===== src/rtl/alu_sequencer.sv =====
// ---------------------------------------------------------------------------
// alu_sequencer
//
// Program sequencer that sits directly upstream of the CPU/ALU datapath.
// A small instruction program is written into a local register array and
// then issued to the CPU one instruction at a time. The result of every
// executed ALU operation (an instruction issued with load=0) is captured
// two clock edges after it was issued.
//
// Parameters
//   ADDR_W      program address width, DEPTH = 2**ADDR_W words
//   GAP_CYCLES  idle cycles (cpu_ce low) between issued instructions
//
// Ports
//   clk           system clock, rising edge
//   rst           asynchronous, active-low reset
//   prog_we       program write strobe (ignored while busy)
//   prog_addr     program write address
//   prog_wdata    instruction: [16]=load [15]=cin [14:8]=opcode [7:0]=data
//   start         single-cycle pulse, begins a run at address 0
//   prog_len      instruction count, sampled on an accepted start
//   hold          stalls issue while high
//   cpu_data_out  CPU result
//   cpu_cout      CPU carry out
//   busy          run in progress
//   done          one-cycle pulse at the end of a run
//   pc            address of the next instruction to issue
//   cpu_data_in   to CPU data_in
//   cpu_opcode    to CPU opcode
//   cpu_cin       to CPU cin
//   cpu_load      to CPU load
//   cpu_ce        to CPU ce
//   last_result   most recently captured cpu_data_out
//   last_cout     most recently captured cpu_cout
// ---------------------------------------------------------------------------
module alu_sequencer #(
   parameter int ADDR_W     = 4,
   parameter int GAP_CYCLES = 1
) (
   input  logic              clk,
   input  logic              rst,
   input  logic              prog_we,
   input  logic [ADDR_W-1:0] prog_addr,
   input  logic [16:0]       prog_wdata,
   input  logic              start,
   input  logic [ADDR_W:0]   prog_len,
   input  logic              hold,
   input  logic [7:0]        cpu_data_out,
   input  logic              cpu_cout,
   output logic              busy,
   output logic              done,
   output logic [ADDR_W-1:0] pc,
   output logic [7:0]        cpu_data_in,
   output logic [6:0]        cpu_opcode,
   output logic              cpu_cin,
   output logic              cpu_load,
   output logic              cpu_ce,
   output logic [7:0]        last_result,
   output logic              last_cout
);

   localparam int DEPTH    = 2 ** ADDR_W;
   localparam int GAP_LAST = (GAP_CYCLES > 0) ? GAP_CYCLES - 1 : 0;
   localparam int GAP_W    = (GAP_LAST > 0) ? $clog2(GAP_LAST + 1) : 1;

   localparam logic [ADDR_W:0]   DEPTH_LEN = (ADDR_W + 1)'(DEPTH);
   localparam logic [ADDR_W:0]   ONE_LEN   = 1;
   localparam logic [ADDR_W-1:0] ONE_PC    = 1;
   localparam logic [GAP_W-1:0]  ONE_GAP   = 1;
   localparam logic [GAP_W-1:0]  GAP_END   = GAP_W'(GAP_LAST);

   typedef enum logic [2:0] {
      S_IDLE,
      S_ISSUE,
      S_GAP,
      S_DRAIN,
      S_DONE
   } state_t;

   state_t state;
   state_t state_nxt;

   logic [16:0]       mem [DEPTH];
   logic [16:0]       cur_word;
   logic [ADDR_W:0]   len;
   logic [ADDR_W:0]   issued;
   logic [ADDR_W:0]   len_clamped;
   logic [GAP_W-1:0]  gap_cnt;
   logic              drain_cnt;
   logic [1:0]        cap_pipe;
   logic              issue_now;
   logic              last_issue;

   // Program memory: plain register array, written only while no run is in
   // progress so a running program can never be modified underneath itself.
   // Contents survive reset on purpose, so a program stays loaded.
   always_ff @(posedge clk) begin
      if (prog_we && !busy) begin
         mem[prog_addr] <= prog_wdata;
      end
   end

   assign cur_word = mem[pc];

   // Decode of the current cycle: run length clamped to the memory depth,
   // whether an instruction leaves this cycle, and whether it is the last one.
   always_comb begin
      len_clamped = (prog_len > DEPTH_LEN) ? DEPTH_LEN : prog_len;
      issue_now   = (state == S_ISSUE) && !hold;
      last_issue  = ((issued + ONE_LEN) == len);
   end

   // Next-state logic. The gap phase is skipped entirely for back-to-back
   // issue, and the drain phase always lasts two cycles so the last result
   // has been captured by the time done is raised.
   always_comb begin
      state_nxt = state;
      case (state)
         S_IDLE: begin
            if (start) begin
               state_nxt = (len_clamped == '0) ? S_DONE : S_ISSUE;
            end
         end
         S_ISSUE: begin
            if (!hold) begin
               if (last_issue) begin
                  state_nxt = S_DRAIN;
               end else if (GAP_CYCLES > 0) begin
                  state_nxt = S_GAP;
               end else begin
                  state_nxt = S_ISSUE;
               end
            end
         end
         S_GAP: begin
            if (gap_cnt == GAP_END) begin
               state_nxt = S_ISSUE;
            end
         end
         S_DRAIN: begin
            if (drain_cnt) begin
               state_nxt = S_DONE;
            end
         end
         S_DONE: begin
            state_nxt = S_IDLE;
         end
         default: begin
            state_nxt = S_IDLE;
         end
      endcase
   end

   // State register plus every registered output. cpu_ce is raised only on
   // the edge that issues an instruction and dropped on every other edge, so
   // it is high for exactly one cycle per instruction (or continuously for
   // back-to-back issue). The capture strobe follows the issue through two
   // stages: stage 0 lines up with cpu_ce, stage 1 with the cycle in which
   // the CPU presents the result, which is then latched on the next edge.
   always_ff @(posedge clk or negedge rst) begin
      if (!rst) begin
         state       <= S_IDLE;
         busy        <= 1'b0;
         done        <= 1'b0;
         pc          <= '0;
         len         <= '0;
         issued      <= '0;
         gap_cnt     <= '0;
         drain_cnt   <= 1'b0;
         cap_pipe    <= '0;
         cpu_data_in <= '0;
         cpu_opcode  <= '0;
         cpu_cin     <= 1'b0;
         cpu_load    <= 1'b0;
         cpu_ce      <= 1'b0;
         last_result <= '0;
         last_cout   <= 1'b0;
      end else begin
         state    <= state_nxt;
         done     <= (state_nxt == S_DONE);
         cap_pipe <= {cap_pipe[0], issue_now && !cur_word[16]};

         if (cap_pipe[1]) begin
            last_result <= cpu_data_out;
            last_cout   <= cpu_cout;
         end

         case (state)
            S_IDLE: begin
               cpu_ce   <= 1'b0;
               cpu_load <= 1'b0;
               if (start) begin
                  len    <= len_clamped;
                  pc     <= '0;
                  issued <= '0;
                  busy   <= (len_clamped != '0);
               end
            end
            S_ISSUE: begin
               if (hold) begin
                  cpu_ce   <= 1'b0;
                  cpu_load <= 1'b0;
               end else begin
                  cpu_data_in <= cur_word[7:0];
                  cpu_opcode  <= cur_word[14:8];
                  cpu_cin     <= cur_word[15];
                  cpu_load    <= cur_word[16];
                  cpu_ce      <= 1'b1;
                  pc          <= pc + ONE_PC;
                  issued      <= issued + ONE_LEN;
                  gap_cnt     <= '0;
                  drain_cnt   <= 1'b0;
               end
            end
            S_GAP: begin
               cpu_ce   <= 1'b0;
               cpu_load <= 1'b0;
               gap_cnt  <= gap_cnt + ONE_GAP;
            end
            S_DRAIN: begin
               cpu_ce    <= 1'b0;
               cpu_load  <= 1'b0;
               drain_cnt <= 1'b1;
            end
            default: begin
               cpu_ce   <= 1'b0;
               cpu_load <= 1'b0;
            end
         endcase

         if (state_nxt == S_DONE) begin
            busy <= 1'b0;
         end
      end
   end

endmodule

===== config.mk =====
export PLATFORM = ihp-sg13g2
export DESIGN_NAME = alu_sequencer
export DESIGN_NICKNAME = d
export VERILOG_FILES = /design/src/rtl/alu_sequencer.sv
export SDC_FILE = /design/constraint.sdc
export NUM_CORES = 1
export LEC_CHECK = 0
export BUFFER_PORTS_ARGS = -buffer_cell sg13g2_buf_2
export CORE_MARGIN = 17
export CORE_UTILIZATION = 30
export DETAILED_ROUTE_END_ITERATION = 16
export HOLD_SLACK_MARGIN = 0.02
export PLACE_DENSITY_LB_ADDON = 0.2
export SLEW_MARGIN = 20
export SYNTH_ARGS = -nofsm -noshare
export SYNTH_HDL_FRONTEND = slang
export SYNTH_SLANG_ARGS = --single-unit

===== constraint.sdc =====
create_clock -name clk -period 1.4 [get_ports clk]
set_input_delay 0.28 -clock clk [delete_from_list [all_inputs] [get_ports clk]]
set_output_delay 0.28 -clock clk [all_outputs]
set_load 0.01 [all_outputs]

===== ihp-sg13g2_excerpts/config.mk =====
# Excerpt of ihp-sg13g2/config.mk
# A value set with ?= is a default, which the design's own settings replace.
export DONT_USE_CELLS += \
sg13g2_lgcp_1 \
sg13g2_sighold \
sg13g2_slgcp_1 \
sg13g2_dfrbp_2
export MIN_ROUTING_LAYER    ?= Metal2
export MAX_ROUTING_LAYER    ?= Metal5

===== ihp-sg13g2_excerpts/tech.lef =====
# Excerpt of ihp-sg13g2/lef/sg13g2_tech.lef
LAYER Metal1
  TYPE ROUTING ;
  DIRECTION HORIZONTAL ;
  PITCH 0.42 ;
  WIDTH 0.16 ;
END Metal1
LAYER Metal2
  TYPE ROUTING ;
  DIRECTION VERTICAL ;
  PITCH 0.48 ;
  WIDTH 0.20 ;
END Metal2
LAYER Metal3
  TYPE ROUTING ;
  DIRECTION HORIZONTAL ;
  PITCH 0.42 ;
  WIDTH 0.20 ;
END Metal3
LAYER Metal4
  TYPE ROUTING ;
  DIRECTION VERTICAL ;
  PITCH 0.48 ;
  WIDTH 0.20 ;
END Metal4
LAYER Metal5
  TYPE ROUTING ;
  DIRECTION HORIZONTAL ;
  PITCH 0.42 ;
  WIDTH 0.20 ;
END Metal5
# Excerpt of ihp-sg13g2/lef/sg13g2_stdcell.lef
SITE CoreSite
  CLASS CORE ;
  SIZE 0.48 BY 3.78 ;
END CoreSite

===== ihp-sg13g2_excerpts/setRC.tcl =====
# Excerpt of ihp-sg13g2/setRC.tcl
# Resistance in kohm and capacitance in pF, per um of wire. Final timing uses extracted values instead.
set_layer_rc -layer Metal2 -resistance 2.53519E-03 -capacitance 1.69121E-04
set_layer_rc -layer Metal3 -resistance 1.54329E-03 -capacitance 1.82832E-04
set_layer_rc -layer Metal4 -resistance 6.31424E-04 -capacitance 1.66454E-04
set_layer_rc -layer Metal5 -resistance 6.84051E-04 -capacitance 8.57431E-05
set_wire_rc -signal -resistance 2.07259E-03 -capacitance 1.73072E-04
set_wire_rc -clock -resistance 2.48603E-03 -capacitance 1.44812E-04

===== ihp-sg13g2_excerpts/cells.lib =====
/* An excerpt, not the whole library; the values are those that the flow read. It holds, for a
   selection of cell families, the type with the most total area after synthesis of the first run.
   It also covers part of the worst setup path after synthesis of the first run. Delay tables are
   given for some arcs of that path. Everything else is left out. */
/* ihp-sg13g2/lib/sg13g2_stdcell_typ_1p20V_25C.lib */
library (sg13g2_stdcell_typ_1p20V_25C) {
  delay_model : table_lookup;
  capacitive_load_unit (1,pf);
  leakage_power_unit : "1pW";
  time_unit : "1ns";
  voltage_unit : "1V";
  input_threshold_pct_fall : 50;
  input_threshold_pct_rise : 50;
  nom_temperature : 25;
  nom_voltage : 1.2;
  output_threshold_pct_fall : 50;
  output_threshold_pct_rise : 50;
  slew_lower_threshold_pct_fall : 20;
  slew_lower_threshold_pct_rise : 20;
  slew_upper_threshold_pct_fall : 80;
  slew_upper_threshold_pct_rise : 80;
  operating_conditions (sg13g2_stdcell_typ_1p20V_25C) {
    process : 1;
    temperature : 25;
    voltage : 1.2;
  }
  lu_table_template (TIMING_DELAY_7x7ds1) {
    variable_1 : input_net_transition;
    variable_2 : total_output_net_capacitance;
  }
  cell (sg13g2_buf_8) {
    area : 23.5872;
    cell_leakage_power : 692.69;
    pin (X) {
      direction : "output";
      function : "A";
      max_capacitance : 2.4;
      timing () {
        related_pin : "A";
        timing_sense : positive_unate;
        timing_type : combinational;
        cell_rise (TIMING_DELAY_7x7ds1) {
          index_1 ("0.0186, 0.0966, 0.174, 0.3294, 0.6408, 1.263, 2.5074");
          index_2 ("0.001, 0.1872, 0.312, 0.5184, 0.864, 1.44, 2.4");
          values ( \
            "0.0558704, 0.128711, 0.172578, 0.244419, 0.365035, 0.565099, 0.898737", \
            "0.0936785, 0.167695, 0.211413, 0.283443, 0.403843, 0.604508, 0.938082", \
            "0.118276, 0.194256, 0.23788, 0.309986, 0.430223, 0.630608, 0.964049", \
            "0.153844, 0.234287, 0.277558, 0.348997, 0.468887, 0.668695, 1.00243", \
            "0.202884, 0.292883, 0.335451, 0.406911, 0.526009, 0.725633, 1.05896", \
            "0.269509, 0.377137, 0.419155, 0.489546, 0.608051, 0.806617, 1.13888", \
            "0.359444, 0.487487, 0.536873, 0.606497, 0.725066, 0.923544, 1.25452" \
          );
        }
      }
    }
    pin (A) {
      direction : "input";
      capacitance : 0.00856578;
      rise_capacitance : 0.00870885;
      fall_capacitance : 0.00842272;
    }
  }
  cell (sg13g2_dfrbpq_1) {
    area : 48.9888;
    cell_leakage_power : 510.516;
    pin (Q) {
      direction : "output";
      function : "IQ";
      max_capacitance : 0.3;
    }
    pin (CLK) {
      direction : "input";
      capacitance : 0.00276968;
      rise_capacitance : 0.00296935;
      fall_capacitance : 0.00253673;
    }
    pin (D) {
      direction : "input";
      capacitance : 0.00141962;
      rise_capacitance : 0.00140953;
      fall_capacitance : 0.00142972;
    }
    pin (RESET_B) {
      direction : "input";
      capacitance : 0.00508666;
      rise_capacitance : 0.00509659;
      fall_capacitance : 0.00507838;
    }
    ff (IQ,IQN) {
      clear : "RESET_B'";
      clocked_on : "CLK";
      next_state : "D";
    }
  }
  cell (sg13g2_mux2_1) {
    area : 18.144;
    cell_leakage_power : 246.339;
    pin (X) {
      direction : "output";
      function : "(!S*A0)+(S*A1)";
      max_capacitance : 0.3;
    }
    pin (A0) {
      direction : "input";
      capacitance : 0.00278055;
      rise_capacitance : 0.00282301;
      fall_capacitance : 0.00273808;
    }
    pin (A1) {
      direction : "input";
      capacitance : 0.00288461;
      rise_capacitance : 0.0029269;
      fall_capacitance : 0.00284232;
    }
    pin (S) {
      direction : "input";
      capacitance : 0.00505031;
      rise_capacitance : 0.00509659;
      fall_capacitance : 0.00500403;
    }
  }
  cell (sg13g2_nand3b_1) {
    area : 12.7008;
    pin (Y) {
      direction : "output";
      function : "!(!A_N*B*C)";
      max_capacitance : 0.3;
      timing () {
        related_pin : "B";
        timing_sense : negative_unate;
        timing_type : combinational;
        cell_fall (TIMING_DELAY_7x7ds1) {
          index_1 ("0.0186, 0.0966, 0.174, 0.3294, 0.6408, 1.263, 2.5074");
          index_2 ("0.001, 0.0234, 0.039, 0.0648, 0.108, 0.18, 0.3");
          values ( \
            "0.0562315, 0.19242, 0.285745, 0.439816, 0.697499, 1.12695, 1.84265", \
            "0.0810279, 0.225939, 0.319727, 0.47418, 0.73225, 1.16213, 1.87851", \
            "0.0980159, 0.25704, 0.352557, 0.507577, 0.765987, 1.19567, 1.91296", \
            "0.121287, 0.31072, 0.413477, 0.572987, 0.832639, 1.26295, 1.97972", \
            "0.153734, 0.397579, 0.516569, 0.692803, 0.964421, 1.39853, 2.11516", \
            "0.200712, 0.527741, 0.677613, 0.888549, 1.195, 1.65775, 2.38904", \
            "0.271947, 0.712413, 0.913553, 1.18291, 1.56147, 2.09513, 2.89043" \
          );
        }
      }
    }
    pin (A_N) {
      direction : "input";
      capacitance : 0.00222256;
      rise_capacitance : 0.00225252;
      fall_capacitance : 0.00219259;
    }
    pin (B) {
      direction : "input";
      capacitance : 0.00297309;
      rise_capacitance : 0.00307879;
      fall_capacitance : 0.00286738;
    }
    pin (C) {
      direction : "input";
      capacitance : 0.00298984;
      rise_capacitance : 0.00311115;
      fall_capacitance : 0.00286853;
    }
  }
  cell (sg13g2_nor2_1) {
    area : 7.2576;
    cell_leakage_power : 82.9235;
    pin (Y) {
      direction : "output";
      function : "!(A+B)";
      max_capacitance : 0.3;
    }
    pin (A) {
      direction : "input";
      capacitance : 0.00304068;
      rise_capacitance : 0.00301218;
      fall_capacitance : 0.00306918;
    }
    pin (B) {
      direction : "input";
      capacitance : 0.00291906;
      rise_capacitance : 0.00299277;
      fall_capacitance : 0.00284534;
    }
  }
  cell (sg13g2_o21ai_1) {
    area : 9.072;
    cell_leakage_power : 126.64;
    pin (Y) {
      direction : "output";
      function : "!((A1+A2)*B1)";
      max_capacitance : 0.3;
    }
    pin (A1) {
      direction : "input";
      capacitance : 0.00337155;
      rise_capacitance : 0.00346418;
      fall_capacitance : 0.00327892;
    }
    pin (A2) {
      direction : "input";
      capacitance : 0.0033406;
      rise_capacitance : 0.00352754;
      fall_capacitance : 0.00315366;
    }
    pin (B1) {
      direction : "input";
      capacitance : 0.00320963;
      rise_capacitance : 0.00329962;
      fall_capacitance : 0.00311964;
    }
  }
}

-- Use of the excerpt's cells after synthesis of the first run
- cells by type (cell type ; count ; total area (µm²)):
    dfrbpq_1 ; 321 ; 15725.4
    mux2_1 ; 304 ; 5515.8
    buf_8 ; 21 ; 495.3
    o21ai_1 ; 54 ; 489.9
    nor2_1 ; 41 ; 297.6
    nand3b_1 ; 5 ; 63.5
    other types (28) ; 254 ; 4669.7
    all cells ; 1000 ; 27257.2

-- Slew, load and delay along the worst setup path after synthesis of the first run
OpenSTA, ideal clock, no wires.
- path kind: in2reg
- input arrival: 0.2800 ns
- arcs (cell type ; arc ; edges ; input transition (ns) ; output load (pF) ; cell delay (ns) ; output arrival (ns)):
    nor2b_2 ; B_N -> Y ; rise -> rise ; 0.0000 ; 0.0062 ; 0.0848 ; 0.3648
    nand3b_1 ; B -> Y ; rise -> fall ; 0.0530 ; 0.0145 ; 0.1516 ; 0.5164
    nor2_1 ; A -> Y ; fall -> rise ; 0.1457 ; 0.0087 ; 0.1245 ; 0.6409
    buf_8 ; A -> X ; rise -> rise ; 0.1013 ; 0.0530 ; 0.1159 ; 0.7568
    buf_16 ; A -> X ; rise -> rise ; 0.0427 ; 0.0510 ; 0.0776 ; 0.8343
    mux2_1 ; S -> X ; rise -> fall ; 0.0276 ; 0.0014 ; 0.1437 ; 0.9780
- arrival: 0.9780 ns
- required time: 1.2777 ns
- path slack: 0.2997 ns

==> impl_metrics.json, run 1 <==
{
  "worstSetupPathType": "reg2reg",
  "ant_nets": 0,
  "p_leak_nw": 3800,
  "ys_types": 34,
  "slew_violations": 0,
  "ys_seq_elements": 321,
  "rsz0062_at_grt": "false",
  "drive_gt1_share_pct": 15.2,
  "tritoncts": "done",
  "yosys_warnings": 1,
  "netlist_instances": 1000,
  "max_freq_mhz": 788,
  "fin_util_pct": 36.4,
  "hold_slack_ns": 0.192,
  "core-area_um2": 89900,
  "clk_pin_slew_ns": 0.02,
  "synth_top_area_share_pct": 57.7,
  "seq_area_frac_synth_pct": 57.7,
  "required_ns": 1.55,
  "synth_commonest_cells": "dfrbpq_1, mux2_1, mux4_1",
  "post-route-period-util_pct": 90.7,
  "drt-total-wl_um": 52200,
  "setup_viol": 0,
  "grt_pass1_wl_um": 76100,
  "vdd.ir_drop.worst_mv": 9.95,
  "io_buffers": 72,
  "run_status": "finished clean",
  "p_per_area_nw_per_um2": 1010,
  "hold_path_class": "reg2reg",
  "die_h_um": 335,
  "taps": 0,
  "yosysMostFrequentCell": "dfrbpq_1",
  "gp_congestion": 0.440,
  "crit_path_start_kind": "flip-flop",
  "first_iter_violations": 340,
  "grt_max_degree": 9,
  "cts_sinks": 321,
  "wl_metal3_um": 24500,
  "syn_area_um2": 27300,
  "globalRoute.totalOverflow": 0,
  "synth_top_cell_by_area": "dfrbpq_1",
  "ys_top_cells_by_area": "dfrbpq_1, mux2_1, mux4_1",
  "arrival_ns": 1.42,
  "tightest_slew_ns": 0.293,
  "slew_headroom_pct": 88.3,
  "root_buffer": "buf_16",
  "yosys_most_used_dff": "dfrbpq_1",
  "start_util_pct": 30.3,
  "h-tree-depth": 3,
  "diodes": 0,
  "worstSkewPairLatency_ns": 0.28,
  "min_period_ns": 1.27,
  "endpoint_kind": "flip-flop",
  "vias": 8593,
  "cts_buffers": 50,
  "wl_per_cell_um": 36.0,
  "grt_antenna_before_repair": 0,
  "syn2layout_area_growth_pct": 19.9,
  "highest_layer": "Metal4",
  "clk_path_buf_depth": 3,
  "dr.pass1.iters": 4,
  "die_area_um2": 113000,
  "cp_max_fo": 6,
  "drc": 0,
  "viasPerCell": 5.92,
  "dp_hpwl_um": 38700,
  "grt_usage_pct": 6.04,
  "num_rows": 79,
  "finalPower_mw": 33.2,
  "die-width_um": 335,
  "hold_violations": 0,
  "nets": 1484,
  "metal4_length_um": 159,
  "drv_fanout": 0,
  "drv_cap": 0,
  "grt_pass1_vias": 9574,
  "io_pins": 73,
  "drt-metal2-wl_um": 27500,
  "skew_ns": 0.00465,
  "avgSynthCellArea_um2": 27.3
}
[cell families after synthesis]
| logic type | Yosys count | synth area share (%) |
|---|---|---|
| AO/OA/AOI/OAI | 82 | 2.91 |
| XOR/XNOR | 2 | 0.107 |
| multiplexers | 371 | 29.6 |
| other | 1 | 0.0266 |
| buffers and inverters | 116 | 6.18 |
| flip-flops | 321 | 57.7 |
| AND/OR/NAND/NOR | 107 | 3.49 |
[sequential cells by signal, indices dropped and copies added, names as in the netlist, 4 cells and up]
name	cells
mem	272
cpu_data_in	8
last_result	8
cpu_opcode	7
issued	5
len	5
pc	4
[path summary, 6_finish.rpt]
| check | endpoint | slack (ns) | from | cells past startpoint |
|---|---|---|---|---|
| max in group asynchronous | issued[0]$_DFFE_PN0P_ | 0.79 | rst | 3 |
| min | cap_pipe[1]$_DFF_PN0_ | 0.19 | cap_pipe[0]$_DFF_PN0_ | 0 |
| max reg2reg | mem[8][1]$_DFFE_PP_ | 0.13 | busy$_DFFE_PN0P_ | 5 |
| min in group asynchronous | last_result[2]$_DFFE_PN0P_ | 0.31 | rst | 1 |
| min reg2reg | cap_pipe[1]$_DFF_PN0_ | 0.19 | cap_pipe[0]$_DFF_PN0_ | 0 |
| max | mem[8][1]$_DFFE_PP_ | 0.13 | busy$_DFFE_PN0P_ | 5 |
[what timing repair did]
action                                  in CTS  in global routing
gates resized for setup                      0                  2
hold buffers                                 0                  0
endpoints found under the setup margin       0                 15
setup buffers                                0                  0
hold endpoints to repair                     0                  0
[placed cells by master, fill, tap and decap left out, drive strengths merged]
master    n
dfrbpq  321
mux2    304
buf     288
tiehi   272
mux4     67
o21ai    54
nor2     44
a22oi    15
nand2b   12
nor2b    12
nand3     8
a21oi     8
nand2     8
inv       8
nor4      7
nand3b    5
nor3      5
and2      5
a21o      3
a221oi    2
xor2      1
xnor2     1
and3      1
[layer usage]
layer / track usage [%] / up-vias
Metal5: 0 / -
Metal3: 10.2 / 34
Metal1: - / 4581
Metal2: 14.3 / 3978
Metal4: 0 / 0
[worst max-delay path, cell delays in order, from the launching register on]
cell and delay (ns):
dfrbpq_1 0.22, nand2b_2 0.17, nor4_1 0.20, buf_1 0.20
buf_4 0.18, mux2_1 0.18
[metrics by stage]
stage	instances	setup TNS [ns]	area, um^2	worst slack (ns)
after floorplan	1271	0	29200	0.300
after global placement	1392	-0.0000644	30000	-0.0000644
after detailed placement	1392	0	30000	0.0137
after CTS	1451	0	32700	0.0320
after global routing	1451	0	32700	0.0339
final	1451	0	32700	0.131
[layout make-up]
type,instances,area (um^2)
clock buffer,58,2630
clock inverter,1,5.44
fill,5427,57200
inverter,7,45.4
multi-input combinational,562,9840
sequential,321,15700
tie,272,1970
timing repair buffer,230,2460
[report_power, final]
group | internal [mW] | total, mW | switching [mW]
sequential | 16.8 | 17.9 | 1.11
combinational | 3.99 | 6.31 | 2.32
clock | 6.02 | 8.92 | 2.90
(Power assumes the default switching activity.)
==> inputs of run 2 (changes only) <==
--- a/config.mk
+++ b/config.mk
@@ -5,7 +5,7 @@
 export SDC_FILE = /design/constraint.sdc
 export NUM_CORES = 1
 export LEC_CHECK = 0
-export BUFFER_PORTS_ARGS = -buffer_cell sg13g2_buf_2
+export BUFFER_PORTS_ARGS = -buffer_cell sg13g2_buf_4
 export CORE_MARGIN = 17
 export CORE_UTILIZATION = 30
 export DETAILED_ROUTE_END_ITERATION = 16
==> impl_metrics.json, run 2 (synthesized netlist as in run 1, its figures left out) <==
{
  "grt_pass1_wl_um": 75600,
  "largestRegisters": "mem x272, cpu_data_in x8, last_result x8",
  "crit_path_start_kind": "flip-flop",
  "arrival_ns": 1.42,
  "clk_pin_slew_ns": 0.02,
  "vias": 8608,
  "viasPerCell": 5.93,
  "io_pins": 73,
  "use_metal4_pct": 0.0526,
  "rrSetupSlack_ns": 0.13,
  "rr_startpoint": "busy$_DFFE_PN0P_",
  "first_iter_violations": 361,
  "globalRoute.totalOverflow": 0,
  "die-width_um": 335,
  "p_per_area_nw_per_um2": 1000,
  "wl_per_cell_um": 35.3,
  "crit_path_cell_trace": "nand2b_2 -> nor2_2 -> nand2_1 -> nor2_2 -> buf_8 -> buf_2 -> mux2_1",
  "drv_cap": 0,
  "die_h_um": 335,
  "skew_ns": 0.00881,
  "gr-usage-metal3_pct": 10.4,
  "num_rows": 79,
  "drc": 0,
  "setup_viol": 0,
  "crit_top_cell": "nor2_2",
  "max_freq_mhz": 786,
  "tritoncts": "done",
  "post-route-period-util_pct": 90.8,
  "p_leak_nw": 3780,
  "clk_path_buf_depth": 3,
  "cp_max_fo": 7,
  "root_buffer": "buf_16",
  "syn2layout_area_growth_pct": 22.0,
  "diodes": 0,
  "r2r_cells": 7,
  "dp_hpwl_um": 38000,
  "min_from": "cap_pipe[0]$_DFF_PN0_",
  "start_util_pct": 30.3,
  "die_area_um2": 113000,
  "min_to": "cap_pipe[1]$_DFF_PN0_",
  "h-tree-depth": 3,
  "cts_sinks": 321,
  "cts_buffers": 50,
  "finalPower_mw": 33.3,
  "grt_max_degree": 9,
  "endpoint_kind": "flip-flop",
  "grt_pass1_vias": 9549,
  "use_metal2_pct": 13.7,
  "largest_reg_flops": 272,
  "worstSetupPathType": "reg2reg",
  "top_usage_layer": "Metal2",
  "rsz0062_at_grt": "false",
  "gp_congestion": 0.443,
  "holdPathStages": 0,
  "slew_violations": 0,
  "required_ns": 1.55,
  "core-area_um2": 89900,
  "drv_fanout": 0,
  "ant_nets": 0,
  "cp_slowest_cell": "dfrbpq_1",
  "hold_path_class": "reg2reg",
  "grt_antenna_before_repair": 0,
  "final_cell_mix": "dfrbpq_1, mux2_1, tiehi",
  "tightest_slew_ns": 0.295,
  "io_buffers": 72,
  "drive_gt1_share_pct": 15.2,
  "critical-path-max-stage-delay_ns": 0.22,
  "vdd.ir_drop.worst_mv": 15.0,
  "drt-total-wl_um": 51200,
  "taps": 0,
  "worstSkewPairLatency_ns": 0.28,
  "hold_violations": 0,
  "dr.pass1.iters": 4,
  "final_common_cell": "dfrbpq_1",
  "num-fill-cells": 5394,
  "fin_util_pct": 37.0,
  "min_period_ns": 1.27,
  "grt_usage_pct": 5.96,
  "run_status": "finished clean",
  "slew_headroom_pct": 88.2,
  "largest-register": "mem",
  "reg2reg_to": "mem[14][12]$_DFFE_PP_",
  "nets": 1484
}
## run 2: cell count changes in the layout (fill, tap and decap cells not counted)
cell	change
buf_8	+4
nor4_2	+2
nor4_1	-2
buf_4	+76
nor2_1	-1
buf_16	+2
nor2_2	+1
buf_2	-86
buf_1	+4
## run 2: how the worst max path moves through the flow
| stage | end | startpoint | slack [ns] |
|---|---|---|---|
| after global routing | mem[14][12]$_DFFE_PP_ | busy$_DFFE_PN0P_ | 0.01 |
| after CTS | mem[14][14]$_DFFE_PP_ | busy$_DFFE_PN0P_ | 0.07 |
| final | mem[14][12]$_DFFE_PP_ | busy$_DFFE_PN0P_ | 0.13 |
| after detailed placement | mem[12][9]$_DFFE_PP_ | prog_we | -0.02 |
| after global placement | mem[12][8]$_DFFE_PP_ | prog_we | -0.05 |
| after floorplan | mem[13][10]$_DFFE_PP_ | prog_we | 0.30 |
## run 2: through the flow
step	hold slack (ns)	std cells	cell area, um^2	setup WS [ns]	setup TNS, ns
2_1_floorplan	0.184	1271	29200	0.300	0
3_3_place_gp	0.185	1392	30600	-0.0494	-0.423
3_5_place_dp	0.185	1392	30600	-0.0236	-0.129
4_1_cts	0.140	1451	33200	0.0690	0
5_1_grt	0.141	1451	33300	0.0140	0
6_report	0.192	1451	33300	0.128	0
## run 2: report_power, final
part	switching (mW)	total, mW	internal, mW
logic	2.25	6.44	4.19
clock network	2.89	8.91	6.02
registers	1.14	18.0	16.8
total	6.28	33.3	27.0
## run 2: per-layer routing
layer   up-vias  routed length, um
Metal1     4594                  -
Metal5        -                  0
Metal4        0                365
Metal2     3969              26400
Metal3       45              24400
## run 2: area by class of cell
class	count	area [um^2]	area share (%)
inverters	7	45.4	0.136
tie cells	272	1970	5.94
clock inverters	1	5.44	0.0164
flip-flops and latches	321	15700	47.3
clock buffers	58	2630	7.91
repair buffers	230	3000	9.02
multi-input cells	562	9870	29.7
## run 2: what timing repair did
| action | 4_1_cts | 5_1_grt |
|---|---|---|
| setup buffers | 0 | 0 |
| endpoints found under the setup margin | 5 | 18 |
| resized for setup | 1 | 4 |
| hold buffers | 0 | 0 |
## run 2: critical path: cells and delay by family (launching register included)
family                 cells  cell delay, ns
buffers and inverters      2            0.23
DFF                        1            0.22
and+or+nand+nor            4            0.53
muxes                      1            0.17
==> inputs of run 3 (changes only) <==
--- a/config.mk
+++ b/config.mk
@@ -5,12 +5,13 @@
 export SDC_FILE = /design/constraint.sdc
 export NUM_CORES = 1
 export LEC_CHECK = 0
-export BUFFER_PORTS_ARGS = -buffer_cell sg13g2_buf_4
+export BUFFER_PORTS_ARGS = -buffer_cell sg13g2_buf_1
 export CORE_MARGIN = 17
 export CORE_UTILIZATION = 30
 export DETAILED_ROUTE_END_ITERATION = 16
 export HOLD_SLACK_MARGIN = 0.02
 export PLACE_DENSITY_LB_ADDON = 0.2
+export REMOVE_ABC_BUFFERS = 1
 export SLEW_MARGIN = 20
 export SYNTH_ARGS = -nofsm -noshare
 export SYNTH_HDL_FRONTEND = slang
==> constraint.sdc (replaced) <==
create_clock -name clk -period 1.5 [get_ports clk]
set_input_delay 0.3 -clock clk [delete_from_list [all_inputs] [get_ports clk]]
set_output_delay 0.3 -clock clk [all_outputs]
set_load 0.01 [all_outputs]
==> impl_metrics.json, run 3 (synthesized netlist as in run 1, its figures left out) <==
{
  "die-width_um": 335,
  "worstSetupPathType": "reg2reg",
  "post-route-period-util_pct": 91.4,
  "dr.pass1.iters": 4,
  "final_area_um2": 32500,
  "critical-path-max-stage-delay_ns": 0.37,
  "fin_util_pct": 36.1,
  "drive_gt1_share_pct": 9.95,
  "endpoint_kind": "flip-flop",
  "clk_pin_slew_ns": 0.03,
  "min_to": "cap_pipe[1]$_DFF_PN0_",
  "grt_usage_pct": 6.06,
  "globalRoute.totalOverflow": 0,
  "p_comb_share_pct": 18.3,
  "hold_slack_ns": 0.192,
  "cts_sinks": 321,
  "skew_ns": 0.00566,
  "p_per_area_nw_per_um2": 945,
  "rr_startpoint": "busy$_DFFE_PN0P_",
  "dp_hpwl_um": 38700,
  "io_buffers": 72,
  "viasPerCell": 5.84,
  "io_pins": 73,
  "largest-register": "mem",
  "min_period_ns": 1.37,
  "rsz0062_at_grt": "false",
  "p_sw_mw": 5.81,
  "metal4_length_um": 405,
  "cp_max_fo": 8,
  "pwr-share-clk_pct": 27.1,
  "drv_fanout": 0,
  "die_area_um2": 113000,
  "die_h_um": 335,
  "cts-resized-gates": 0,
  "cp_slowest_cell": "nor4_1",
  "vias": 8450,
  "drt-metal2-wl_um": 25800,
  "crit_path_start_kind": "flip-flop",
  "clk_path_buf_depth": 3,
  "post-cts-setup-buffers": 0,
  "required_ns": 1.66,
  "nets": 1480,
  "p_seq_share_pct": 54.6,
  "taps": 0,
  "drc": 0,
  "hold_violations": 0,
  "gp_congestion": 0.450,
  "drt-total-wl_um": 51800,
  "tightest_slew_ns": 0.411,
  "syn2layout_area_growth_pct": 19.2,
  "hold_path_class": "reg2reg",
  "rrSetupSlack_ns": 0.13,
  "min_from": "cap_pipe[0]$_DFF_PN0_",
  "tritoncts": "done",
  "reg2reg_to": "mem[8][16]$_DFFE_PP_",
  "power.share.switching_pct": 18.9,
  "crit_path_cell_trace": "nand2b_2 -> nor4_1 -> buf_8 -> buf_2 -> mux2_1",
  "worstSkewPairLatency_ns": 0.27,
  "start_util_pct": 30.3,
  "wl_per_cell_um": 35.8,
  "cts_buffers": 50,
  "run_status": "finished clean",
  "max_freq_mhz": 729,
  "p_leak_nw": 3810,
  "grt_pass1_wl_um": 76500,
  "power.internal_mw": 24.9,
  "ant_nets": 0,
  "place_area_um2": 29800,
  "largest_reg_flops": 272,
  "setup_viol": 0,
  "slew_headroom_pct": 83.6,
  "final_cell_mix": "dfrbpq_1, mux2_1, tiehi",
  "hold_buffers": 0,
  "arrival_ns": 1.53,
  "h-tree-depth": 3,
  "grt_pass1_vias": 9614,
  "vdd.ir_drop.worst_mv": 8.96,
  "diodes": 0,
  "slew_violations": 0,
  "root_buffer": "buf_16",
  "holdPathStages": 0,
  "grt_antenna_before_repair": 0,
  "grt_max_degree": 9,
  "core-area_um2": 89900,
  "drv_cap": 0,
  "r2r_cells": 5,
  "wl_metal3_um": 25600,
  "largestRegisters": "mem x272, cpu_data_in x8, last_result x8",
  "first_iter_violations": 279,
  "num_rows": 79,
  "final_common_cell": "dfrbpq_1"
}
==> run 3: through the flow <==
step / TNS [ns] / total power [mW] / cells / setup slack [ns]
after floorplan: -57.64 / 21.5 / 1162 / -1.45
after global placement: -0.665 / 22.5 / 1388 / -0.0784
after detailed placement: -0.622 / 22.6 / 1388 / -0.0726
after CTS: 0 / 30.9 / 1447 / 0.0629
after global routing: 0 / 31.9 / 1447 / 0.00368
final: 0 / 30.7 / 1447 / 0.128
==> run 3: cell type report <==
type	instances	area, um^2
fillers	5456	57400
multi-input cells	562	9840
clock inverters	1	5.44
flip-flops and latches	321	15700
repair buffers	226	2260
tie cells	272	1970
inverters	7	45.4
clock buffers	58	2630
==> run 3: routing by layer <==
metal	share of wire (%)	vias to the layer above	GRT usage, %
Metal5	0	-	0
Metal4	0.78	0	0.0376
Metal3	49	41	10.9
Metal2	50	3826	13.5
Metal1	-	4583	-
==> run 3: worst max-delay path by stage <==
stage                                   from                   endpoint  cells past startpoint
after floorplan            pc[0]$_DFFE_PN0P_         cpu_load$_DFF_PN0_                      3
after global placement               prog_we        mem[8][2]$_DFFE_PP_                      6
after detailed placement        prog_addr[2]       mem[8][16]$_DFFE_PP_                      6
after CTS                   busy$_DFFE_PN0P_        mem[8][4]$_DFFE_PP_                      5
after global routing      state[1]$_DFF_PN0_  cpu_opcode[5]$_DFFE_PN0P_                      7
final                       busy$_DFFE_PN0P_       mem[8][16]$_DFFE_PP_                      5
==> run 3: power groups by stage <==
stage / clock network (mW) / registers [mW] / logic, mW
finish: 8.32 / 16.7 / 5.62
global route: 8.76 / 17.0 / 6.13
CTS: 8.43 / 16.8 / 5.71
detailed placement: 0 / 16.9 / 5.67
global placement: 0 / 16.9 / 5.64
floorplan: 0 / 16.9 / 4.56
==> run 3: worst max-delay path, delay by kind of cell, from the launching register on <==
kind | cells | cell delay [ns]
buf+inv | 2 | 0.32
flops | 1 | 0.23
simple gates | 2 | 0.55
mux | 1 | 0.16
